This design was run with modified .lib files in place of the original ASAP7 PDK's. Gate delays, capacitances and power were changed (see the excerpt below), so these are not the results of the original ASAP7. The PDK's .lef, .gds and wire RC files are unchanged.

--- src/rtl/uart_phy_ctrl_pkg.sv ---
// Shared UART PHY defaults and types; uart_usrapp derives its timeout from the same
// clock/baud values so the two blocks never disagree.
package uart_phy_ctrl_pkg;

    localparam int unsigned UART_CLK_FREQ  = 50_000_000;
    localparam int unsigned UART_BAUD_RATE = 115200;

    typedef logic [7:0] uart_byte_t;

    function automatic int unsigned calc_clks_per_bit(input int unsigned clk_freq,
                                                      input int unsigned baud_rate);
        return clk_freq / baud_rate;
    endfunction

endpackage

--- src/rtl/uart_phy_ctrl_if.sv ---
// Byte-level handshake between uart_usrapp (master) and the UART PHY (slave).
interface uart_phy_ctrl_if;
    import uart_phy_ctrl_pkg::*;

    logic       usr_start_tx;
    uart_byte_t usr_data_tx;
    logic       usr_done_tx;
    logic       usr_done_rx;
    uart_byte_t usr_data_rx;
    logic       rx_frame_err;

    modport master (
        output usr_start_tx, usr_data_tx,
        input  usr_done_tx, usr_done_rx, usr_data_rx, rx_frame_err
    );

    modport slave (
        input  usr_start_tx, usr_data_tx,
        output usr_done_tx, usr_done_rx, usr_data_rx, rx_frame_err
    );

endinterface

--- src/rtl/uart_phy_ctrl_rx.sv ---
// 8N1 receiver: two-flop synchronizer, mid-bit sampling FSM and byte assembly.
module uart_phy_rx
    import uart_phy_ctrl_pkg::*;
#(
    parameter int unsigned CLKS_PER_BIT = 10
) (
    input  logic       clk,
    input  logic       rst,
    input  logic       uart_rxd,
    output logic       usr_done_rx,
    output uart_byte_t usr_data_rx,
    output logic       rx_frame_err
);

    localparam int unsigned CNT_W = $clog2(CLKS_PER_BIT) + 1;

    typedef enum logic [2:0] {R_IDLE, R_START, R_DATA, R_STOP, R_BREAK} rx_state_t;

    rx_state_t   state, state_nxt;
    logic        rxd_m, rxd_s;
    logic [CNT_W-1:0] cnt, cnt_nxt;
    logic [2:0]  idx, idx_nxt;
    uart_byte_t  shreg, shreg_nxt;
    uart_byte_t  data_nxt;
    logic        done_nxt, err_nxt;

    always_ff @(posedge clk or posedge rst) begin
        if (rst) begin
            rxd_m        <= 1'b1;
            rxd_s        <= 1'b1;
            state        <= R_IDLE;
            cnt          <= '0;
            idx          <= '0;
            shreg        <= '0;
            usr_data_rx  <= '0;
            usr_done_rx  <= 1'b0;
            rx_frame_err <= 1'b0;
        end else begin
            rxd_m        <= uart_rxd;
            rxd_s        <= rxd_m;
            state        <= state_nxt;
            cnt          <= cnt_nxt;
            idx          <= idx_nxt;
            shreg        <= shreg_nxt;
            usr_data_rx  <= data_nxt;
            usr_done_rx  <= done_nxt;
            rx_frame_err <= err_nxt;
        end
    end

    // Down-counter: loaded with half a bit at the start edge, then a full bit, so every
    // decision falls at mid-bit of the synchronized line.
    always_comb begin
        state_nxt = state;
        cnt_nxt   = cnt;
        idx_nxt   = idx;
        shreg_nxt = shreg;
        data_nxt  = usr_data_rx;
        done_nxt  = 1'b0;
        err_nxt   = 1'b0;
        unique case (state)
            R_IDLE: begin
                if (!rxd_s) begin
                    state_nxt = R_START;
                    cnt_nxt   = CNT_W'(CLKS_PER_BIT / 2);
                end
            end
            R_START: begin
                if (cnt == '0) begin
                    if (rxd_s) begin
                        state_nxt = R_IDLE;
                    end else begin
                        state_nxt = R_DATA;
                        cnt_nxt   = CNT_W'(CLKS_PER_BIT - 1);
                        idx_nxt   = '0;
                    end
                end else begin
                    cnt_nxt = cnt - CNT_W'(1);
                end
            end
            R_DATA: begin
                if (cnt == '0) begin
                    shreg_nxt = {rxd_s, shreg[7:1]};
                    cnt_nxt   = CNT_W'(CLKS_PER_BIT - 1);
                    if (idx == 3'd7) state_nxt = R_STOP;
                    else             idx_nxt   = idx + 3'd1;
                end else begin
                    cnt_nxt = cnt - CNT_W'(1);
                end
            end
            R_STOP: begin
                if (cnt == '0) begin
                    if (rxd_s) begin
                        state_nxt = R_IDLE;
                        data_nxt  = shreg;
                        done_nxt  = 1'b1;
                    end else begin
                        state_nxt = R_BREAK;
                        err_nxt   = 1'b1;
                    end
                end else begin
                    cnt_nxt = cnt - CNT_W'(1);
                end
            end
            R_BREAK: begin
                if (rxd_s) state_nxt = R_IDLE;
            end
            default: state_nxt = R_IDLE;
        endcase
    end

endmodule

--- src/rtl/uart_phy_ctrl.sv ---
// 8N1 UART PHY: inline TX serializer plus uart_phy_rx, handshaking with uart_usrapp
// through uart_phy_ctrl_if.
module uart_phy_ctrl
    import uart_phy_ctrl_pkg::*;
#(
    parameter int unsigned CLK_FREQ  = UART_CLK_FREQ,
    parameter int unsigned BAUD_RATE = UART_BAUD_RATE
) (
    input  logic            clk,
    input  logic            rst,
    input  logic            uart_rxd,
    output logic            uart_txd,
    uart_phy_ctrl_if.slave  usr
);

    localparam int unsigned CLKS_PER_BIT = calc_clks_per_bit(CLK_FREQ, BAUD_RATE);
    localparam int unsigned CNT_W        = $clog2(CLKS_PER_BIT) + 1;

    if (CLKS_PER_BIT < 8) begin : g_cpb_check
        $error("uart_phy_ctrl: CLK_FREQ/BAUD_RATE must be >= 8");
    end

    typedef enum logic [1:0] {T_IDLE, T_START, T_DATA, T_STOP} tx_state_t;

    tx_state_t        state, state_nxt;
    logic [CNT_W-1:0] cnt, cnt_nxt;
    logic [2:0]       idx, idx_nxt;
    uart_byte_t       shreg, shreg_nxt;
    logic             txd_q, txd_nxt;
    logic             done_q, done_nxt;
    logic             bit_end;

    assign uart_txd        = txd_q;
    assign usr.usr_done_tx = done_q;
    assign bit_end         = (cnt == CNT_W'(CLKS_PER_BIT - 1));

    always_ff @(posedge clk or posedge rst) begin
        if (rst) begin
            state  <= T_IDLE;
            cnt    <= '0;
            idx    <= '0;
            shreg  <= '0;
            txd_q  <= 1'b1;
            done_q <= 1'b1;
        end else begin
            state  <= state_nxt;
            cnt    <= cnt_nxt;
            idx    <= idx_nxt;
            shreg  <= shreg_nxt;
            txd_q  <= txd_nxt;
            done_q <= done_nxt;
        end
    end

    // txd is registered one step ahead: each bit boundary loads the next line level,
    // so the shift register's bit 1 is the bit about to go out.
    always_comb begin
        state_nxt = state;
        cnt_nxt   = cnt;
        idx_nxt   = idx;
        shreg_nxt = shreg;
        txd_nxt   = txd_q;
        done_nxt  = done_q;
        unique case (state)
            T_IDLE: begin
                if (usr.usr_start_tx) begin
                    state_nxt = T_START;
                    shreg_nxt = usr.usr_data_tx;
                    cnt_nxt   = '0;
                    idx_nxt   = '0;
                    txd_nxt   = 1'b0;
                    done_nxt  = 1'b0;
                end
            end
            T_START: begin
                if (bit_end) begin
                    state_nxt = T_DATA;
                    cnt_nxt   = '0;
                    txd_nxt   = shreg[0];
                end else begin
                    cnt_nxt = cnt + CNT_W'(1);
                end
            end
            T_DATA: begin
                if (bit_end) begin
                    cnt_nxt = '0;
                    if (idx == 3'd7) begin
                        state_nxt = T_STOP;
                        txd_nxt   = 1'b1;
                    end else begin
                        idx_nxt   = idx + 3'd1;
                        shreg_nxt = {1'b0, shreg[7:1]};
                        txd_nxt   = shreg[1];
                    end
                end else begin
                    cnt_nxt = cnt + CNT_W'(1);
                end
            end
            T_STOP: begin
                if (bit_end) begin
                    state_nxt = T_IDLE;
                    cnt_nxt   = '0;
                    done_nxt  = 1'b1;
                end else begin
                    cnt_nxt = cnt + CNT_W'(1);
                end
            end
            default: state_nxt = T_IDLE;
        endcase
    end

    uart_phy_rx #(
        .CLKS_PER_BIT(CLKS_PER_BIT)
    ) u_rx (
        .clk         (clk),
        .rst         (rst),
        .uart_rxd    (uart_rxd),
        .usr_done_rx (usr.usr_done_rx),
        .usr_data_rx (usr.usr_data_rx),
        .rx_frame_err(usr.rx_frame_err)
    );

endmodule

--- src/flat_wrapper.sv ---
// flat-port wrapper written by rule: the top's interface ports become plain ports
module uart_phy_ctrl_flat import uart_phy_ctrl_pkg::*;
#(
    parameter int unsigned CLK_FREQ  = UART_CLK_FREQ,
    parameter int unsigned BAUD_RATE = UART_BAUD_RATE
)
  (clk, rst, uart_rxd, uart_txd, usr_usr_start_tx, usr_usr_data_tx, usr_usr_done_tx, usr_usr_done_rx, usr_usr_data_rx, usr_rx_frame_err);
  uart_phy_ctrl_if usr_i ();
  input  logic clk;
  input  logic rst;
  input  logic uart_rxd;
  output logic uart_txd;
  input wire logic [$bits(usr_i.usr_start_tx)-1:0] usr_usr_start_tx;
  input wire logic [$bits(usr_i.usr_data_tx)-1:0] usr_usr_data_tx;
  output wire logic [$bits(usr_i.usr_done_tx)-1:0] usr_usr_done_tx;
  output wire logic [$bits(usr_i.usr_done_rx)-1:0] usr_usr_done_rx;
  output wire logic [$bits(usr_i.usr_data_rx)-1:0] usr_usr_data_rx;
  output wire logic [$bits(usr_i.rx_frame_err)-1:0] usr_rx_frame_err;
  assign usr_i.usr_start_tx = usr_usr_start_tx;
  assign usr_i.usr_data_tx = usr_usr_data_tx;
  assign usr_usr_done_tx = usr_i.usr_done_tx;
  assign usr_usr_done_rx = usr_i.usr_done_rx;
  assign usr_usr_data_rx = usr_i.usr_data_rx;
  assign usr_rx_frame_err = usr_i.rx_frame_err;
  uart_phy_ctrl #(.CLK_FREQ(CLK_FREQ), .BAUD_RATE(BAUD_RATE)) u_core (.clk(clk), .rst(rst), .uart_rxd(uart_rxd), .uart_txd(uart_txd), .usr(usr_i));
endmodule
--- config.mk ---
export PLATFORM = asap7
export DESIGN_NAME = uart_phy_ctrl_flat
export DESIGN_NICKNAME = d
export VERILOG_FILES = /design/src/rtl/uart_phy_ctrl_pkg.sv /design/src/rtl/uart_phy_ctrl_if.sv /design/src/rtl/uart_phy_ctrl_rx.sv /design/src/rtl/uart_phy_ctrl.sv /design/src/flat_wrapper.sv
export SDC_FILE = /design/constraint.sdc
export NUM_CORES = 1
export LEC_CHECK = 0
export BUFFER_PORTS_ARGS = -buffer_cell BUFx2_ASAP7_75t_R
export CORE_ASPECT_RATIO = 0.6
export CORE_MARGIN = 1.5
export CORE_UTILIZATION = 43
export CORNER = TC
export CTS_BUF_LIST = BUFx8_ASAP7_75t_R
export DETAILED_ROUTE_END_ITERATION = 16
export HOLD_SLACK_MARGIN = 8.0
export SETUP_SLACK_MARGIN = 50.0
export SYNTH_ARGS = -nofsm -noshare
export SYNTH_HDL_FRONTEND = slang
export SYNTH_HIERARCHICAL = 1
export SYNTH_MINIMUM_KEEP_SIZE = 0
export SYNTH_SLANG_ARGS = --single-unit
export TC_NLDM_LIB_FILES = /design/modified/asap7sc7p5t_AO_RVT_TT_nldm_211120.lib /design/modified/asap7sc7p5t_INVBUF_RVT_TT_nldm_220122.lib /design/modified/asap7sc7p5t_OA_RVT_TT_nldm_211120.lib /design/modified/asap7sc7p5t_SIMPLE_RVT_TT_nldm_211120.lib /design/modified/asap7sc7p5t_SEQ_RVT_TT_nldm_220123.lib
--- constraint.sdc ---
# times in ps, capacitances in fF
create_clock -name clk -period 550 [get_ports clk]
set_clock_uncertainty 5 [all_clocks]
set_input_delay 55 -clock clk [delete_from_list [all_inputs] [get_ports clk]]
set_output_delay 55 -clock clk [all_outputs]
set_load 2 [all_outputs]
--- asap7_excerpts/config.mk ---
# From asap7/config.mk (excerpt)
# The design's config.mk overrides what is set with ?=.
export DONT_USE_CELLS          = *x1p*_ASAP7* *xp*_ASAP7*
export DONT_USE_CELLS          += SDF* ICG*
export MIN_ROUTING_LAYER       ?= M2
export MIN_CLK_ROUTING_LAYER   ?= M4
export MAX_ROUTING_LAYER       ?= M7
--- asap7_excerpts/tech.lef ---
# From asap7/lef/asap7_tech_1x_201209.lef (excerpt)
LAYER M1
  TYPE ROUTING ;
  DIRECTION VERTICAL ;
  PITCH 0.036 ;
  WIDTH 0.018 ;
END M1
LAYER M2
  TYPE ROUTING ;
  DIRECTION HORIZONTAL ;
  WIDTH 0.018 ;
  PITCH 0.045 0.036 ;
END M2
LAYER M3
  TYPE ROUTING ;
  DIRECTION VERTICAL ;
  PITCH 0.036 ;
  WIDTH 0.018 ;
END M3
LAYER M4
  TYPE ROUTING ;
  DIRECTION HORIZONTAL ;
  PITCH 0.048 ;
  WIDTH 0.024 ;
END M4
LAYER M5
  TYPE ROUTING ;
  DIRECTION VERTICAL ;
  PITCH 0.048 ;
  WIDTH 0.024 ;
END M5
LAYER M6
  TYPE ROUTING ;
  DIRECTION HORIZONTAL ;
  PITCH 0.064 ;
  WIDTH 0.032 ;
END M6
LAYER M7
  TYPE ROUTING ;
  DIRECTION VERTICAL ;
  PITCH 0.064 ;
  WIDTH 0.032 ;
  TYPE ROUTING ;
  DIRECTION VERTICAL ;
END M7
# From asap7/lef/asap7sc7p5t_28_R_1x_220121a.lef (excerpt)
SITE asap7sc7p5t
  CLASS CORE ;
  SIZE 0.054 BY 0.270 ;
END asap7sc7p5t
--- asap7_excerpts/setRC.tcl ---
# From asap7/setRC.tcl (excerpt)
# Resistance in kohm and capacitance in fF, per um of wire. Final timing uses extracted values instead.
set_layer_rc -layer M2 -resistance 4.62311E-02 -capacitance 1.84542E-01
set_layer_rc -layer M3 -resistance 3.63251E-02 -capacitance 1.53955E-01
set_layer_rc -layer M4 -resistance 2.03083E-02 -capacitance 1.89434E-01
set_layer_rc -layer M5 -resistance 1.93005E-02 -capacitance 1.71593E-01
set_layer_rc -layer M6 -resistance 1.18619E-02 -capacitance 1.76146E-01
set_layer_rc -layer M7 -resistance 1.25311E-02 -capacitance 1.47030E-01
set_wire_rc -signal -resistance 3.23151E-02 -capacitance 1.73323E-01
set_wire_rc -clock -resistance 5.13971E-02 -capacitance 1.44549E-01
--- asap7_excerpts/modified/cells.lib ---
/* Modified .lib (not the original ASAP7 values) */
/* Excerpt of the modified library that the flow read. Cells: for some kinds of gate, the type with
   the most instances after synthesis of the first run. It also covers part of the worst setup path
   after synthesis of the first run. Some of that path's arcs have their delay table, with only the
   index points near the path's slews and loads. Of an arc's conditions, only those that set its
   delay on the path are kept. The other tables are samples, cut to their first index points. Units
   and nominal conditions, the same in each file, are given once. Other cells, attributes and tables
   are omitted. */
/* /design/modified/asap7sc7p5t_AO_RVT_TT_nldm_211120.lib (modified) */
library (asap7sc7p5t_AO_RVT_TT_nldm_211120) {
  delay_model : table_lookup;
  capacitive_load_unit (1,ff);
  leakage_power_unit : "1pW";
  time_unit : "1ps";
  voltage_unit : "1V";
  nom_voltage : 0.7;
  lu_table_template (delay_template_7x7_x1) {
    variable_1 : input_net_transition;
    variable_2 : total_output_net_capacitance;
  }
  power_lut_template (power_template_7x7_x1) {
    variable_1 : input_transition_time;
    variable_2 : total_output_net_capacitance;
  }
  cell (AO32x1_ASAP7_75t_R) {
    area : 0.11664;
    pin (Y) {
      direction : output;
      function : "(A1 * A2 * A3) + (B1 * B2)";
      max_capacitance : 46.08;
      timing () {
        related_pin : "A3";
        timing_sense : positive_unate;
        timing_type : combinational;
        when : "(A1 * A2 * B1 * !B2)";
        cell_rise (delay_template_7x7_x1) {
          index_1 ("5, 10, 20");
          index_2 ("0.72, 1.44");
          values ( \
            "16.8039, 19.5524", \
            "17.5459, 20.2927", \
            "18.8328, 21.5743" \
          );
        }
      }
    }
    pin (A1) {
      direction : input;
      capacitance : 0.542591;
      rise_capacitance : 0.538392;
      fall_capacitance : 0.542591;
    }
    pin (A2) {
      direction : input;
      capacitance : 0.450222;
      rise_capacitance : 0.450222;
      fall_capacitance : 0.446237;
    }
    pin (A3) {
      direction : input;
      capacitance : 0.502553;
      rise_capacitance : 0.502553;
      fall_capacitance : 0.497935;
    }
    pin (B1) {
      direction : input;
      capacitance : 0.478495;
      rise_capacitance : 0.478495;
      fall_capacitance : 0.47848;
    }
    pin (B2) {
      direction : input;
      capacitance : 0.433224;
      rise_capacitance : 0.433224;
      fall_capacitance : 0.427112;
    }
  }
  cell (AOI21x1_ASAP7_75t_R) {
    area : 0.11664;
    leakage_power () {
      value : 109.185;
    }
    pin (Y) {
      direction : output;
      function : "(!A1 * !B) + (!A2 * !B)";
      max_capacitance : 23.04;
      internal_power () {
        related_pin : "B";
        when : "(!A1 * !A2)";
        rise_power (power_template_7x7_x1) {
          index_1 ("5, 10");
          index_2 ("0.36, 0.72");
          values ( \
            "0.299315, 0.303973", \
            "0.292536, 0.298329" \
          );
        }
      }
    }
    pin (A1) {
      direction : input;
      capacitance : 1.20152;
      rise_capacitance : 1.18674;
      fall_capacitance : 1.20152;
    }
    pin (A2) {
      direction : input;
      capacitance : 1.04035;
      rise_capacitance : 1.04035;
      fall_capacitance : 1.03946;
    }
    pin (B) {
      direction : input;
      capacitance : 1.22512;
      rise_capacitance : 1.22512;
      fall_capacitance : 1.22299;
    }
  }
}
/* /design/modified/asap7sc7p5t_INVBUF_RVT_TT_nldm_220122.lib (modified) */
library (asap7sc7p5t_INVBUF_RVT_TT_nldm_211120) {
  lu_table_template (delay_template_7x7_x1) {
    variable_1 : input_net_transition;
    variable_2 : total_output_net_capacitance;
  }
  cell (BUFx3_ASAP7_75t_R) {
    area : 0.08748;
    leakage_power () {
      value : 151.431;
    }
    pin (Y) {
      direction : output;
      function : "A";
      max_capacitance : 92.16;
    }
    pin (A) {
      direction : input;
      capacitance : 0.547743;
      rise_capacitance : 0.547743;
      fall_capacitance : 0.547722;
    }
  }
  cell (BUFx6f_ASAP7_75t_R) {
    area : 0.1458;
    pin (Y) {
      direction : output;
      function : "A";
      max_capacitance : 184.32;
      timing () {
        related_pin : "A";
        timing_sense : positive_unate;
        timing_type : combinational;
        cell_rise (delay_template_7x7_x1) {
          index_1 ("10, 20");
          index_2 ("5.76, 11.52");
          values ( \
            "16.3877, 20.0926", \
            "19.255, 22.9446" \
          );
        }
      }
    }
    pin (A) {
      direction : input;
      capacitance : 1.0465;
      rise_capacitance : 1.04547;
      fall_capacitance : 1.0465;
    }
  }
  cell (INVx1_ASAP7_75t_R) {
    area : 0.04374;
    leakage_power () {
      value : 36.8343;
    }
    pin (Y) {
      direction : output;
      function : "!A";
      max_capacitance : 46.08;
      timing () {
        related_pin : "A";
        timing_sense : negative_unate;
        timing_type : combinational;
        cell_rise (delay_template_7x7_x1) {
          index_1 ("10, 20, 40");
          index_2 ("1.44, 2.88");
          values ( \
            "10.8028, 16.101", \
            "14.1998, 19.6831", \
            "19.2497, 26.2596" \
          );
        }
      }
    }
    pin (A) {
      direction : input;
      capacitance : 0.570334;
      rise_capacitance : 0.570334;
      fall_capacitance : 0.570075;
    }
  }
}
/* /design/modified/asap7sc7p5t_OA_RVT_TT_nldm_211120.lib (modified) */
library (asap7sc7p5t_OA_RVT_TT_nldm_211120) {
  lu_table_template (delay_template_7x7_x1) {
    variable_1 : input_net_transition;
    variable_2 : total_output_net_capacitance;
  }
  cell (OA21x2_ASAP7_75t_R) {
    area : 0.10206;
    leakage_power () {
      value : 161.818;
    }
    pin (Y) {
      direction : output;
      function : "(A1 * B) + (A2 * B)";
      max_capacitance : 92.16;
    }
    pin (A1) {
      direction : input;
      capacitance : 0.482575;
      rise_capacitance : 0.476016;
      fall_capacitance : 0.482575;
    }
    pin (A2) {
      direction : input;
      capacitance : 0.508855;
      rise_capacitance : 0.508014;
      fall_capacitance : 0.508855;
    }
    pin (B) {
      direction : input;
      capacitance : 0.498209;
      rise_capacitance : 0.498209;
      fall_capacitance : 0.491647;
    }
  }
  cell (OAI22x1_ASAP7_75t_R) {
    area : 0.1458;
    pin (Y) {
      direction : output;
      function : "(!A1 * !A2) + (!B1 * !B2)";
      max_capacitance : 46.08;
      timing () {
        related_pin : "B2";
        timing_sense : negative_unate;
        timing_type : combinational;
        when : "(A1 * A2 * !B1)";
        cell_rise (delay_template_7x7_x1) {
          index_1 ("5, 10");
          index_2 ("0.72, 1.44");
          values ( \
            "7.28904, 9.00138", \
            "8.17914, 9.90906" \
          );
        }
      }
    }
    pin (A1) {
      direction : input;
      capacitance : 0.931135;
      rise_capacitance : 0.917171;
      fall_capacitance : 0.931135;
    }
    pin (A2) {
      direction : input;
      capacitance : 1.05113;
      rise_capacitance : 1.05113;
      fall_capacitance : 1.04947;
    }
    pin (B1) {
      direction : input;
      capacitance : 0.851511;
      rise_capacitance : 0.85005;
      fall_capacitance : 0.851511;
    }
    pin (B2) {
      direction : input;
      capacitance : 0.975957;
      rise_capacitance : 0.975957;
      fall_capacitance : 0.962481;
    }
  }
}
/* /design/modified/asap7sc7p5t_SIMPLE_RVT_TT_nldm_211120.lib (modified) */
library (asap7sc7p5t_SIMPLE_RVT_TT_nldm_211120) {
  lu_table_template (delay_template_7x7_x1) {
    variable_1 : input_net_transition;
    variable_2 : total_output_net_capacitance;
  }
  power_lut_template (power_template_7x7_x1) {
    variable_1 : input_transition_time;
    variable_2 : total_output_net_capacitance;
  }
  cell (AND3x1_ASAP7_75t_R) {
    area : 0.08748;
    leakage_power () {
      value : 42.3192;
    }
    pin (Y) {
      direction : output;
      function : "(A * B * C)";
      max_capacitance : 46.08;
      internal_power () {
        related_pin : "C";
        rise_power (power_template_7x7_x1) {
          index_1 ("5, 10, 20");
          index_2 ("0.72, 1.44");
          values ( \
            "0.0615359, 0.0642202", \
            "0.0595123, 0.0620736", \
            "0.0565291, 0.0588529" \
          );
        }
      }
    }
    pin (A) {
      direction : input;
      capacitance : 0.666423;
      rise_capacitance : 0.665685;
      fall_capacitance : 0.666423;
    }
    pin (B) {
      direction : input;
      capacitance : 0.624907;
      rise_capacitance : 0.624907;
      fall_capacitance : 0.611444;
    }
    pin (C) {
      direction : input;
      capacitance : 0.624088;
      rise_capacitance : 0.624088;
      fall_capacitance : 0.609383;
    }
  }
  cell (AND5x1_ASAP7_75t_R) {
    area : 0.11664;
    pin (Y) {
      direction : output;
      function : "(A * B * C * D * E)";
      max_capacitance : 368.64;
      timing () {
        related_pin : "B";
        timing_sense : positive_unate;
        timing_type : combinational;
        cell_rise (delay_template_7x7_x1) {
          index_1 ("20, 40");
          index_2 ("5.76, 11.52");
          values ( \
            "37.5453, 52.1356", \
            "40.2957, 54.8946" \
          );
        }
      }
    }
    pin (A) {
      direction : input;
      capacitance : 0.582463;
      rise_capacitance : 0.580304;
      fall_capacitance : 0.582463;
    }
    pin (B) {
      direction : input;
      capacitance : 0.528458;
      rise_capacitance : 0.528458;
      fall_capacitance : 0.516387;
    }
    pin (C) {
      direction : input;
      capacitance : 0.527409;
      rise_capacitance : 0.527409;
      fall_capacitance : 0.514021;
    }
    pin (D) {
      direction : input;
      capacitance : 0.529035;
      rise_capacitance : 0.529035;
      fall_capacitance : 0.514452;
    }
    pin (E) {
      direction : input;
      capacitance : 0.570677;
      rise_capacitance : 0.570677;
      fall_capacitance : 0.55496;
    }
  }
  cell (NAND2x1_ASAP7_75t_R) {
    area : 0.08748;
    leakage_power () {
      value : 83.0243;
    }
    pin (Y) {
      direction : output;
      function : "(!A) + (!B)";
      max_capacitance : 46.08;
    }
    pin (A) {
      direction : input;
      capacitance : 1.00999;
      rise_capacitance : 1.00999;
      fall_capacitance : 0.97305;
    }
    pin (B) {
      direction : input;
      capacitance : 1.01014;
      rise_capacitance : 1.00862;
      fall_capacitance : 1.01014;
    }
  }
  cell (NAND2x2_ASAP7_75t_R) {
    area : 0.1458;
    pin (Y) {
      direction : output;
      function : "(!A) + (!B)";
      max_capacitance : 92.16;
      timing () {
        related_pin : "B";
        timing_sense : negative_unate;
        timing_type : combinational;
        cell_fall (delay_template_7x7_x1) {
          index_1 ("10, 20, 40");
          index_2 ("1.44, 2.88");
          values ( \
            "6.95533, 8.79413", \
            "8.70803, 11.1507", \
            "10.9551, 14.3357" \
          );
        }
      }
    }
    pin (A) {
      direction : input;
      capacitance : 1.96049;
      rise_capacitance : 1.96049;
      fall_capacitance : 1.88449;
    }
    pin (B) {
      direction : input;
      capacitance : 2.08031;
      rise_capacitance : 2.0789;
      fall_capacitance : 2.08031;
    }
  }
  cell (NOR2x1_ASAP7_75t_R) {
    area : 0.08748;
    leakage_power () {
      value : 63.1884;
    }
    pin (Y) {
      direction : output;
      function : "(!A * !B)";
      max_capacitance : 46.08;
      timing () {
        related_pin : "A";
        timing_sense : negative_unate;
        timing_type : combinational;
        cell_rise (delay_template_7x7_x1) {
          index_1 ("5, 10");
          index_2 ("0.72, 1.44, 2.88");
          values ( \
            "9.68598, 12.614, 18.3823", \
            "11.2552, 14.2064, 20.0046" \
          );
        }
      }
    }
    pin (A) {
      direction : input;
      capacitance : 0.831129;
      rise_capacitance : 0.799907;
      fall_capacitance : 0.831129;
    }
    pin (B) {
      direction : input;
      capacitance : 0.844259;
      rise_capacitance : 0.844259;
      fall_capacitance : 0.842209;
    }
  }
  cell (OR3x1_ASAP7_75t_R) {
    area : 0.08748;
    leakage_power () {
      value : 53.3447;
    }
    pin (Y) {
      direction : output;
      function : "(A) + (B) + (C)";
      max_capacitance : 46.08;
      timing () {
        related_pin : "A";
        timing_sense : positive_unate;
        timing_type : combinational;
        cell_rise (delay_template_7x7_x1) {
          index_1 ("5, 10");
          index_2 ("0.72, 1.44");
          values ( \
            "8.24891, 10.1463", \
            "9.28785, 11.1816" \
          );
        }
      }
    }
    pin (A) {
      direction : input;
      capacitance : 0.597424;
      rise_capacitance : 0.597424;
      fall_capacitance : 0.595306;
    }
    pin (B) {
      direction : input;
      capacitance : 0.558593;
      rise_capacitance : 0.54716;
      fall_capacitance : 0.558593;
    }
    pin (C) {
      direction : input;
      capacitance : 0.558881;
      rise_capacitance : 0.546383;
      fall_capacitance : 0.558881;
    }
  }
  cell (TIEHIx1_ASAP7_75t_R) {
    area : 0.04374;
    leakage_power () {
      value : 0.359502;
    }
    pin (H) {
      direction : output;
      function : "1";
    }
  }
  cell (XNOR2x2_ASAP7_75t_R) {
    area : 0.16038;
    leakage_power () {
      value : 193.96;
    }
    pin (Y) {
      direction : output;
      function : "(A * B) + (!A * !B)";
      max_capacitance : 92.16;
      timing () {
        related_pin : "A";
        timing_sense : positive_unate;
        timing_type : combinational;
        when : "B";
        cell_rise (delay_template_7x7_x1) {
          index_1 ("5, 10, 20");
          index_2 ("1.44, 2.88, 5.76");
          values ( \
            "20.1097, 23.5035, 29.3317", \
            "21.17, 24.5633, 30.3927", \
            "23.2345, 26.6166, 32.4243" \
          );
        }
      }
    }
    pin (A) {
      direction : input;
      capacitance : 0.787851;
      rise_capacitance : 0.784398;
      fall_capacitance : 0.787851;
    }
    pin (B) {
      direction : input;
      capacitance : 0.761682;
      rise_capacitance : 0.761682;
      fall_capacitance : 0.676974;
    }
  }
}
/* /design/modified/asap7sc7p5t_SEQ_RVT_TT_nldm_220123.lib (modified) */
library (asap7sc7p5t_SEQ_RVT_TT_nldm_220123) {
  lu_table_template (delay_template_7x7) {
    variable_1 : input_net_transition;
    variable_2 : total_output_net_capacitance;
  }
  power_lut_template (passive_power_template_7x1) {
    variable_1 : input_transition_time;
  }
  cell (DFFASRHQNx1_ASAP7_75t_R) {
    area : 0.37908;
    leakage_power () {
      value : 124.079;
    }
    pin (QN) {
      direction : output;
      function : "IQN";
      max_capacitance : 46.08;
      timing () {
        related_pin : "CLK";
        timing_sense : non_unate;
        timing_type : rising_edge;
        cell_fall (delay_template_7x7) {
          index_1 ("5, 10");
          index_2 ("1.44, 2.88, 5.76");
          values ( \
            "54.645, 63.1831, 75.8066", \
            "56.2664, 64.8087, 77.432" \
          );
        }
      }
    }
    pin (CLK) {
      direction : input;
      capacitance : 0.523076;
      rise_capacitance : 0.523076;
      fall_capacitance : 0.521038;
      internal_power () {
        when : "(!D * !RESETN * !SETN * !QN)";
        rise_power (passive_power_template_7x1) {
          index_1 ("5, 10");
          values ( \
            "0.19225, 0.190158" \
          );
        }
      }
    }
    pin (D) {
      direction : input;
      capacitance : 0.634697;
      rise_capacitance : 0.634697;
      fall_capacitance : 0.631393;
    }
    pin (RESETN) {
      direction : input;
      capacitance : 0.835963;
      rise_capacitance : 0.835963;
      fall_capacitance : 0.833176;
    }
    pin (SETN) {
      direction : input;
      capacitance : 1.21978;
      rise_capacitance : 1.21728;
      fall_capacitance : 1.21978;
    }
    ff (IQN,IQNN) {
      clear : "!SETN";
      clocked_on : "CLK";
      next_state : "!D";
      preset : "!RESETN";
    }
  }
}
# results with the modified .lib
The excerpt's cells in the synthesized netlist of the first run
Cells by type
  DFFASRHQNx1: number 61, area of all instances 23.124 um2
  INVx1: number 44, area of all instances 1.925 um2
  AOI21x1: number 26, area of all instances 3.033 um2
  AND3x1: number 23, area of all instances 2.012 um2
  NAND2x1: number 19, area of all instances 1.662 um2
  OA21x2: number 18, area of all instances 1.837 um2
  OR3x1: number 18, area of all instances 1.575 um2
  BUFx3: number 9, area of all instances 0.787 um2
  BUFx6f: number 6, area of all instances 0.875 um2
  AO32x1: number 6, area of all instances 0.700 um2
  NOR2x1: number 6, area of all instances 0.525 um2
  OAI22x1: number 3, area of all instances 0.437 um2
  XNOR2x2: number 2, area of all instances 0.321 um2
  NAND2x2: number 2, area of all instances 0.292 um2
  TIEHIx1: number 2, area of all instances 0.087 um2
  AND5x1: number 1, area of all instances 0.117 um2
  types not in the excerpt (28): number 106, area of all instances 12.845 um2
  all cells: number 352, area of all instances 52.153 um2

Worst setup path after synthesis of the first run, arc by arc
No wires, ideal clock.
Start of the path
  path kind: register -> register
  launch clock arrival: 0.0 ps
Arcs
  DFFASRHQNx1: pins CLK to QN, edge in and out rise to fall, input slew 0.0 ps, load 3.34 fF, cell delay 63.6 ps, output arrival 63.6 ps
  INVx1: pins A to Y, edge in and out fall to rise, input slew 38.6 ps, load 1.86 fF, cell delay 20.9 ps, output arrival 84.5 ps
  AND5x1: pins B to Y, edge in and out rise to rise, input slew 24.3 ps, load 2.20 fF, cell delay 29.1 ps, output arrival 113.6 ps
  AO32x1: pins A3 to Y, edge in and out rise to rise, input slew 18.3 ps, load 1.05 fF, cell delay 19.8 ps, output arrival 133.4 ps
  BUFx6f: pins A to Y, edge in and out rise to rise, input slew 12.1 ps, load 7.09 fF, cell delay 17.8 ps, output arrival 151.3 ps
  NAND2x2: pins B to Y, edge in and out rise to fall, input slew 12.8 ps, load 2.52 fF, cell delay 8.9 ps, output arrival 160.2 ps
  BUFx12f: pins A to Y, edge in and out fall to fall, input slew 11.1 ps, load 9.71 fF, cell delay 17.5 ps, output arrival 177.7 ps
  OAI22x1: pins B2 to Y, edge in and out fall to rise, input slew 9.6 ps, load 0.63 fF, cell delay 7.9 ps, output arrival 185.6 ps
At the end point
  arrival time: 185.6 ps
  required time: 525.1 ps
  slack: 339.5 ps

# results with the modified .lib
==> run metrics, run 1 <==
status finished clean; VDD IR max around 2.1 mV; worst slew pin tran 146.5 ps; dpl cells roughly 470; critical path class reg -> reg; DPL Wire Length roughly 670 um; Area contributors post-synth DFFASRHQNx1 (44%), AOI21x1 (5.8%), AND3x1 (3.9%); initial core utilization 0.4387; DR vias 3587; area of the core 118.9 um^2; Clock Pin Slew Worst Setup and Hold Paths 15 ps; Synth-to-Final Area Change 12.16%; Routed wire per std cell 1.953 um; routed vias/inst 7.305; drt drc 0; Async S/R FF share, synth 1.000; CP bufs+invs 1; switching share of power 0.3451; Synth Instances around 350; Syn Std Cell Area approximately 52 um^2; Detail Route M3 WL 393 um; die height about 12 um; pwr dens between 3000 and 4000 mW/mm^2; post-CTS resize count 0; drt first pass iters 4; Avg Cell Area, Syn 0.1482 um^2; RSZ-0062 raised after global routing no; Max-slew headroom 0.5422; Distinct cells, synth 44; Die X 17.22 um; share of layout cells above drive strength 1 0.2261; first-pass GRT wire length 1567 um; post-route ant nets 0; CTS tree done; Skew-Pair Late Insertion Delay 45 ps; combinational share of power 0.055; M4 wire length approximately 88 um; Final Hold Viols 0; Critical Path Start Type flip-flop; crit path cell chain INVx2, AND2x2, AO32x1, NAND2x2, AO32x1; flops & latches, synth 61; Clock Tree Root BUFx8; die area just under 200 um^2; hold crit path type in -> reg; routed length on M2 463 um; net switching power figure 70.60 uW; f_max 3.596 GHz; setup TNS 0 ps; Yosys top cell area share 0.4434; CP Max Fanout 15; clock network power share 0.639; Tot GR Track Use 0.05940; GRT overflow 0; CP Capture Type flip-flop; biggest area consumer among synthesized cells DFFASRHQNx1; DR iter-0 viols 133; fin crit period between 200 and 300 ps; non-filler instance count after layout 491; Clock Tree Buf Depth 2; I/O pin count 24; max-slew violations 0; slowest CP cell DFFASRHQNx1; final setup margin 271.9 ps; H-tree depth 3; leakage 0.03057 uW; crit-path leading delay family flip-flops; Num CTS Buffers 9; Post-Route Utilization 0.4921; total power a little over 200 uW; final setup violating endpoints 0; Seq/Total Area, Yosys 0.4434; count leader, synth DFFASRHQNx1; vias in the first global route 3112; Top FF cell, synth DFFASRHQNx1; Reg power frac 0.306; Synth Warn # 34; final RePlAce weighted congestion 0.5524; CP max stage delay 100 ps; final wirelength 959 um; WP data required 574 ps; layout net count 436; Crit path top cell by count AO32x1; row cnt 31; Synth top cells by count DFFASRHQNx1 (61), INVx1 (44), AOI21x1 (26), AND3x1 (23), NAND2x1 (19); Worst EP arrival 302 ps; clk sink count 61; pin count of the biggest net entering global routing 37; pre-CTS WS 276.5 ps; Max Cap Violations 0; # diodes 0; Int Power ~130 uW; Final period util 0.5056; port buffer count 23
[metal layers]
metal  track usage  share of wire
M7               0              0
M6               0              0
M5         0.01268          0.015
M4         0.02550          0.092
M3         0.09301           0.41
M2          0.1624           0.48
[state kept, by name (all words and copies together) (netlist names)]
| register | cells |
|---|---|
| u_core/cnt | 10 |
| u_core/u_rx/cnt | 10 |
| u_core/shreg | 8 |
| u_core/u_rx/shreg | 8 |
| u_core/u_rx/usr_data_rx | 8 |
| u_core/idx | 3 |
| u_core/u_rx/idx | 3 |
| u_core/u_rx/state | 3 |
| u_core/state | 2 |
| u_core/u_rx/rx_frame_err | 1 |
| u_core/u_rx/rxd_m | 1 |
| u_core/u_rx/rxd_s | 1 |
| u_core/u_rx/usr_done_rx | 1 |
| u_core/uart_txd | 1 |
| u_core/usr.usr_done_tx | 1 |
[stage by stage]
stage / hold slack [ps] / instance area (um^2)
after global routing: 16.65 / 58.50
after floorplan: 38.41 / 54.73
after detailed placement: 39.54 / 55.94
final: 18.90 / 58.50
after global placement: 38.79 / 55.94
after CTS: 17.48 / 58.50
[power groups by stage]
stage | logic [uW] | registers [uW] | clock network [uW]
2_1_floorplan | 8.17 | 64.1 | 0
3_3_place_gp | 11.0 | 64.1 | 0
3_5_place_dp | 11.1 | 64.1 | 0
4_1_cts | 11.2 | 62.6 | 133
5_1_grt | 12.1 | 62.5 | 138
6_report | 11.3 | 62.6 | 131
[worst paths after layout]
| check | start | end | slack (ps) | cells past startpoint |
|---|---|---|---|---|
| max reg2reg | u_core/state[1] | u_core/shreg[7] | 272 | 5 |
| min reg2reg | u_core/u_rx/rxd_m | u_core/u_rx/rxd_s | 39 | 1 |
| max in group asynchronous | rst | u_core/u_rx/rxd_m | 454 | 3 |
| max | u_core/state[1] | u_core/shreg[7] | 272 | 5 |
| min | uart_rxd | u_core/u_rx/rxd_m | 19 | 2 |
| min in group asynchronous | rst | u_core/u_rx/usr_data_rx[5] | 21 | 3 |
[cell type report]
class                   count  area, um^2
inverters                  46       2.041
repair buffers             26       1.983
clock buffers               9       1.575
clock inverters             7      0.9040
well taps                  62       1.808
fillers                   605       60.38
multi-input cells         219       24.39
tie cells                  61       2.668
flip-flops and latches     61       23.12
[placed cells by master (no fill, tap or decap), types with 5 or more instances in the layout]
cell type,instances
DFFASRHQNx1,61
TIEHIx1,61
INVx1,44
AOI21x1,26
BUFx2,24
AND3x1,23
NAND2x1,19
OR3x1,18
OA21x2,18
AND4x1,15
AO21x1,13
BUFx8,9
OR4x1,8
AO221x1,8
AND2x2,7
NOR2x1,6
AO32x1,6
OR2x2,5
OA211x2,5
OAI21x1,5
[cell families after synthesis]
logic type             synth area share
other                          0.001677
XOR/XNOR                       0.009226
buffers and inverters           0.08722
AND/OR/NAND/NOR                  0.2203
AO/OA/AOI/OAI                    0.2382
flip-flops                       0.4434
[repair_timing]
action | 4_1_cts | 5_1_grt
setup buffers | 0 | 0
hold buffers | 1 | 0
hold endpoints to repair | 1 | 0
Power figures use the tool's default switching activity.
==> inputs of run 2 (changes only) <==
- clock period: 550 -> 240 ps (I/O delays scaled with it)
# results with the modified .lib
==> run 2 against run 1 <==
  * Critical path depth rose by 1
  * Largest power group unchanged
  * Cell count rose by 16%
  * Setup slack worse by 240 ps
  * Wire length is 15% higher
  * Cell area up 13%
  * Count of clock-buffer cells in the layout unchanged
  * Fmax rose by 36%
  * Flip-flop and latch count unchanged
  * Global-route usage is 0.91 points higher
  * Hold slack got worse by 11 ps
  * Clock power up 120%
==> run metrics, run 2 (synthesis results as in run 1) <==
VDD IR max around 3.4 mV; Clock Pin Slew Worst Setup and Hold Paths 14 ps; row cnt 31; Min Hold Slack between 7 and 8 ps; Routed wire per std cell 1.940 um; slowest CP cell DFFASRHQNx1; DPL Wire Length 725.4 um; WP data required 264 ps; CP Capture Type flip-flop; Crit Reg-Reg Startpoint u_core/cnt[2]; die height 11.53 um; status finished clean; M3 Resource Use GR 0.1167; routed vias/inst between 7 and 8; hold crit path type in -> async; area of the core 118.9 um^2; die area between 150 and 200 um^2; M2 usage 0.1824; CTS tree done; Max-slew headroom 0.7778; CP bufs+invs 1; R2R depth 6; Max Cap Violations 0; worst slew pin tran 71.11 ps; max-slew violations 0; I/O pin count 24; critical path class reg -> reg; f_max 4.880 GHz; # diodes 0; final RePlAce weighted congestion 0.5621; RSZ-0062 raised after global routing yes; drt drc 0; post-route ant nets 0; Largest regs u_core/cnt (10), u_core/u_rx/cnt (10); R2R Setup Slk 35 ps; Reg-to-Reg End u_core/cnt[9]; pin count of the biggest net entering global routing 26; crit-path leading delay family simple AND/OR/NAND/NOR gates; setup TNS 0 ps; Synth-to-Final Area Change 27.06%; Skew-Pair Late Insertion Delay ~45 ps; leakage between 0.04 and 0.05 uW; first-pass GRT wire length 1788 um; Worst EP arrival between 200 and 250 ps; initial core utilization 0.4387; most frequent cells in the layout DFFASRHQNx1 (61), TIEHIx1 (61), BUFx3 (57), INVx1 (40), BUFx2 (37); fin crit period between 200 and 250 ps; final wirelength between 1000 and 1500 um; routing usage on M4 0.02278; Crit path top cell by count OR4x1; layout net count 515; Clock Tree Buf Depth 2; Tot GR Track Use 0.06850; drt first pass iters 4; Critical Path Start Type flip-flop; Clock Tree Root BUFx8; CP Max Fanout 3; vias in the first global route 3532; DR iter-0 viols 74; clk sink count 61; H-tree depth 3; final setup margin 35.07 ps; pwr dens 7024 mW/mm^2; share of layout cells above drive strength 1 0.3701; Final period util 0.8539; port buffer count 23; Die X 17.22 um; final setup violating endpoints 0; GRT busiest layer M2; CP max stage delay 59 ps; Final Hold Viols 0; pre-CTS WS 30.65 ps; Num CTS Buffers 9; crit path cell chain BUFx3, OR4x1, OR4x1, OR3x1, NOR2x1, AO21x2; DR vias 4061; GRT overflow 0
run 2: cell types whose count changed in the layout (fill, tap and decap cells not counted), moves of 3 or more:
cell     before  now
AND2x2        7    4
AND2x4        0    3
NAND2x1      19   13
INVx1        44   40
BUFx6f        1    9
NAND2x2       2    8
INVx3         1    4
BUFx3         1   57
BUFx2        24   37
INVx2         2    6
run 2: how the worst max path moves through the flow:
stage,start,cells past startpoint,endpoint
floorplan,u_core/cnt[0],7,u_core/idx[1]
finish,u_core/cnt[2],6,u_core/cnt[9]
global placement,u_core/cnt[2],5,u_core/cnt[9]
CTS,u_core/cnt[2],6,u_core/idx[0]
global route,u_core/cnt[2],6,u_core/idx[0]
detailed placement,u_core/cnt[2],5,u_core/idx[0]
run 2: layer usage:
metal  share of wire  up-vias  wire length (um)
M1                 -     1496                 -
M2              0.45     2282               497
M3              0.43      261               479
M4              0.10       22               112
M5             0.015        0                17
M6                 0        0                 0
M7                 0        -                 0
run 2: cell type report:
type	instances	area, um^2
Fill cell	600	52.60
Inverter	46	2.100
Sequential cell	61	23.12
Timing Repair Buffer	103	8.996
Multi-Input combinational cell	221	25.40
Tie cell	61	2.668
Tap cell	62	1.808
Clock inverter	7	0.5978
Clock buffer	9	1.575
run 2: report_power, final:
| group | switching (uW) | total (uW) | internal, uW |
|---|---|---|---|
| clock | 135 | 290 | 155 |
| sequential | 0.246 | 143 | 143 |
| combinational | 21.6 | 31.9 | 10.2 |
run 2: through the flow:
step	total power, uW	instance area [um^2]	instances	utilization
final	465.5	66.27	570	0.5575
after global placement	173.4	58.04	498	0.4883
after floorplan	165.5	54.92	411	-
after CTS	467.8	65.10	562	0.5477
after global routing	481.6	66.27	570	0.5575
after detailed placement	173.5	58.04	498	0.4883
run 2: repair_timing:
item | 4_1_cts | 5_1_grt
endpoints found under the setup margin | 40 | 40
pin swaps | 17 | 8
cloned | 1 | 1
hold buffers | 14 | 0
setup buffers | 33 | 7
gates resized for setup | 12 | 11
endpoints found under the hold margin | 54 | 0
run 2: worst register-to-register path: stages (launching register included):
cell and delay, ps:
DFFASRHQNx1 59, BUFx3 23, OR4x1 29, OR4x1 25, OR3x1 22, NOR2x1 11
AO21x2 15
==> inputs of run 3 (changes only) <==
- clock period: 240 -> 225 ps (I/O delays scaled with it)
# results with the modified .lib
==> run 3 against run 2 <==
  * Sequential power grew 7%
  * Total power rose by 3.7%
  * Count of clock-buffer cells in the layout did not move
==> run metrics, run 3 (synthesis results as in run 1) <==
Finished Cell Area 67.90 um^2; CP Capture Type flip-flop; final wirelength 1157 um; leakage 0.04539 uW; die area 198.5 um^2; most frequent cells in the layout DFFASRHQNx1 (61), TIEHIx1 (61), INVx1 (43), BUFx3 (40), BUFx2 (39); CP bufs+invs 2; drt first pass iters 6; drt drc 0; setup TNS 0 ps; critical path class reg -> reg; max-slew violations 0; I/O pin count 24; routed vias/inst 7.143; # diodes 0; pin count of the biggest net entering global routing 29; H-tree depth 3; fin crit period 204.7 ps; clk sink count 61; area of the core 118.9 um^2; CTS tree done; post-route ant nets 0; Detail Route M3 WL 488 um; non-filler instance count after layout 574; status finished clean; dpl cells approximately 500; vias in the first global route 3729; Tot GR Track Use 0.07277; slowest CP cell DFFASRHQNx1; pre-CTS WS 13.31 ps; share of layout cells above drive strength 1 0.3691; row cnt 31; Clock Pin Slew Worst Setup and Hold Paths around 13 ps; Num CTS Buffers 9; final RePlAce weighted congestion 0.5471; DPL Wire Length 755.7 um; RSZ-0062 raised after global routing yes; Max Cap Violations 0; Skew-Pair Late Insertion Delay approximately 44 ps; initial core utilization 0.4387; routed length on M2 515 um; DR iter-0 viols 136; Top Layer Used M5; first-pass GRT wire length 1900 um; CP max stage delay ~59 ps; dpl cell area 58.63 um^2; final setup margin 20.34 ps; Final Hold Viols 0; GRT overflow 0; Clock Tree Buf Depth 2; Critical Path Start Type flip-flop; Final period util 0.9096; Synth-to-Final Area Change 30.19%; critical path launch point u_core/cnt[0]; Routed wire per std cell 2.016 um; crit path cell chain BUFx3, OR4x1, BUFx3, OR3x1, XOR2x2, AND3x1; Crit path top cell by count BUFx3; M4 wire length 136 um; Crit Reg-Reg Startpoint u_core/cnt[0]; VDD IR max ~3 mV; Max-slew headroom 0.7209; Die X 17.22 um; die height 11.53 um; Clock Tree Root BUFx8; final setup violating endpoints 0; crit-path leading delay family flip-flops; f_max 4.886 GHz; Largest regs u_core/cnt (10), u_core/u_rx/cnt (10); CP Max Fanout 4; hold crit path type in -> async; WP data required 248 ps; Worst EP arrival roughly 230 ps; layout net count about 520; worst slew pin tran 89.31 ps; port buffer count 23; DR vias between 4000 and 5000; pwr dens 7112 mW/mm^2; R2R Setup Slk 20 ps
## run 3: cell types whose count changed in the layout (fill, tap and decap cells not counted), sizes merged
| cell | before | now |
|---|---|---|
| NAND3 | 4 | 6 |
| AND2 | 7 | 8 |
| BUF | 112 | 113 |
## run 3: repair_timing
item / in CTS / in global routing
setup buffers: 32 / 4
setup endpoints to repair: 56 / 57
hold buffers: 16 / 0
resized for setup: 28 / 9
gates cloned: 5 / 0
pin swaps: 34 / 19
endpoints found under the hold margin: 29 / 0
## run 3: report_power, final
group          internal, uW  leakage [uW]  switching (uW)
combinational          11.5        0.0391            23.7
sequential              153       0.00433           0.257
clock                   161       0.00194             134
total                   325        0.0454             158
## run 3: final cells by class
cell class	instances	area [um^2]
Fill cell	633	50.97
Multi-Input combinational cell	224	26.10
Sequential cell	61	23.12
Timing Repair Buffer	104	10.05
Tie cell	61	2.668
Inverter	46	2.100
Tap cell	62	1.808
Clock buffer	9	1.575
Clock inverter	7	0.4811
## run 3: through the flow
step | power [uW] | util | hold slack [ps]
2_1_floorplan | 176.5 | - | 7.746
3_3_place_gp | 185.1 | 0.4932 | 21.59
3_5_place_dp | 185.2 | 0.4932 | 21.69
4_1_cts | 487.4 | 0.5645 | 10.47
5_1_grt | 498.8 | 0.5712 | 12.28
6_report | 482.9 | 0.5712 | 10.30
## run 3: final timing paths
kind	to	cells past startpoint
max in group asynchronous	u_core/uart_txd	5
hold reg to reg	u_core/u_rx/rxd_s	1
setup reg to reg	u_core/cnt[5]	6
min in group clk	u_core/shreg[7]	3
setup / recovery	u_core/cnt[5]	6
hold / removal	u_core/u_rx/idx[0]	3
## run 3: worst register-to-register path, delay by kind of cell (launching register included)
kind	cells	stage delay, ps
flops	1	59
simple gates	3	57
buf+inv	2	40
xor+xnor	1	28
## run 3: layer usage
metal | vias up | global-route usage
M7 | - | 0
M6 | 0 | 0
M5 | 0 | 0.01330
M4 | 20 | 0.02628
M3 | 294 | 0.1229
M2 | 2280 | 0.1950
M1 | 1506 | -
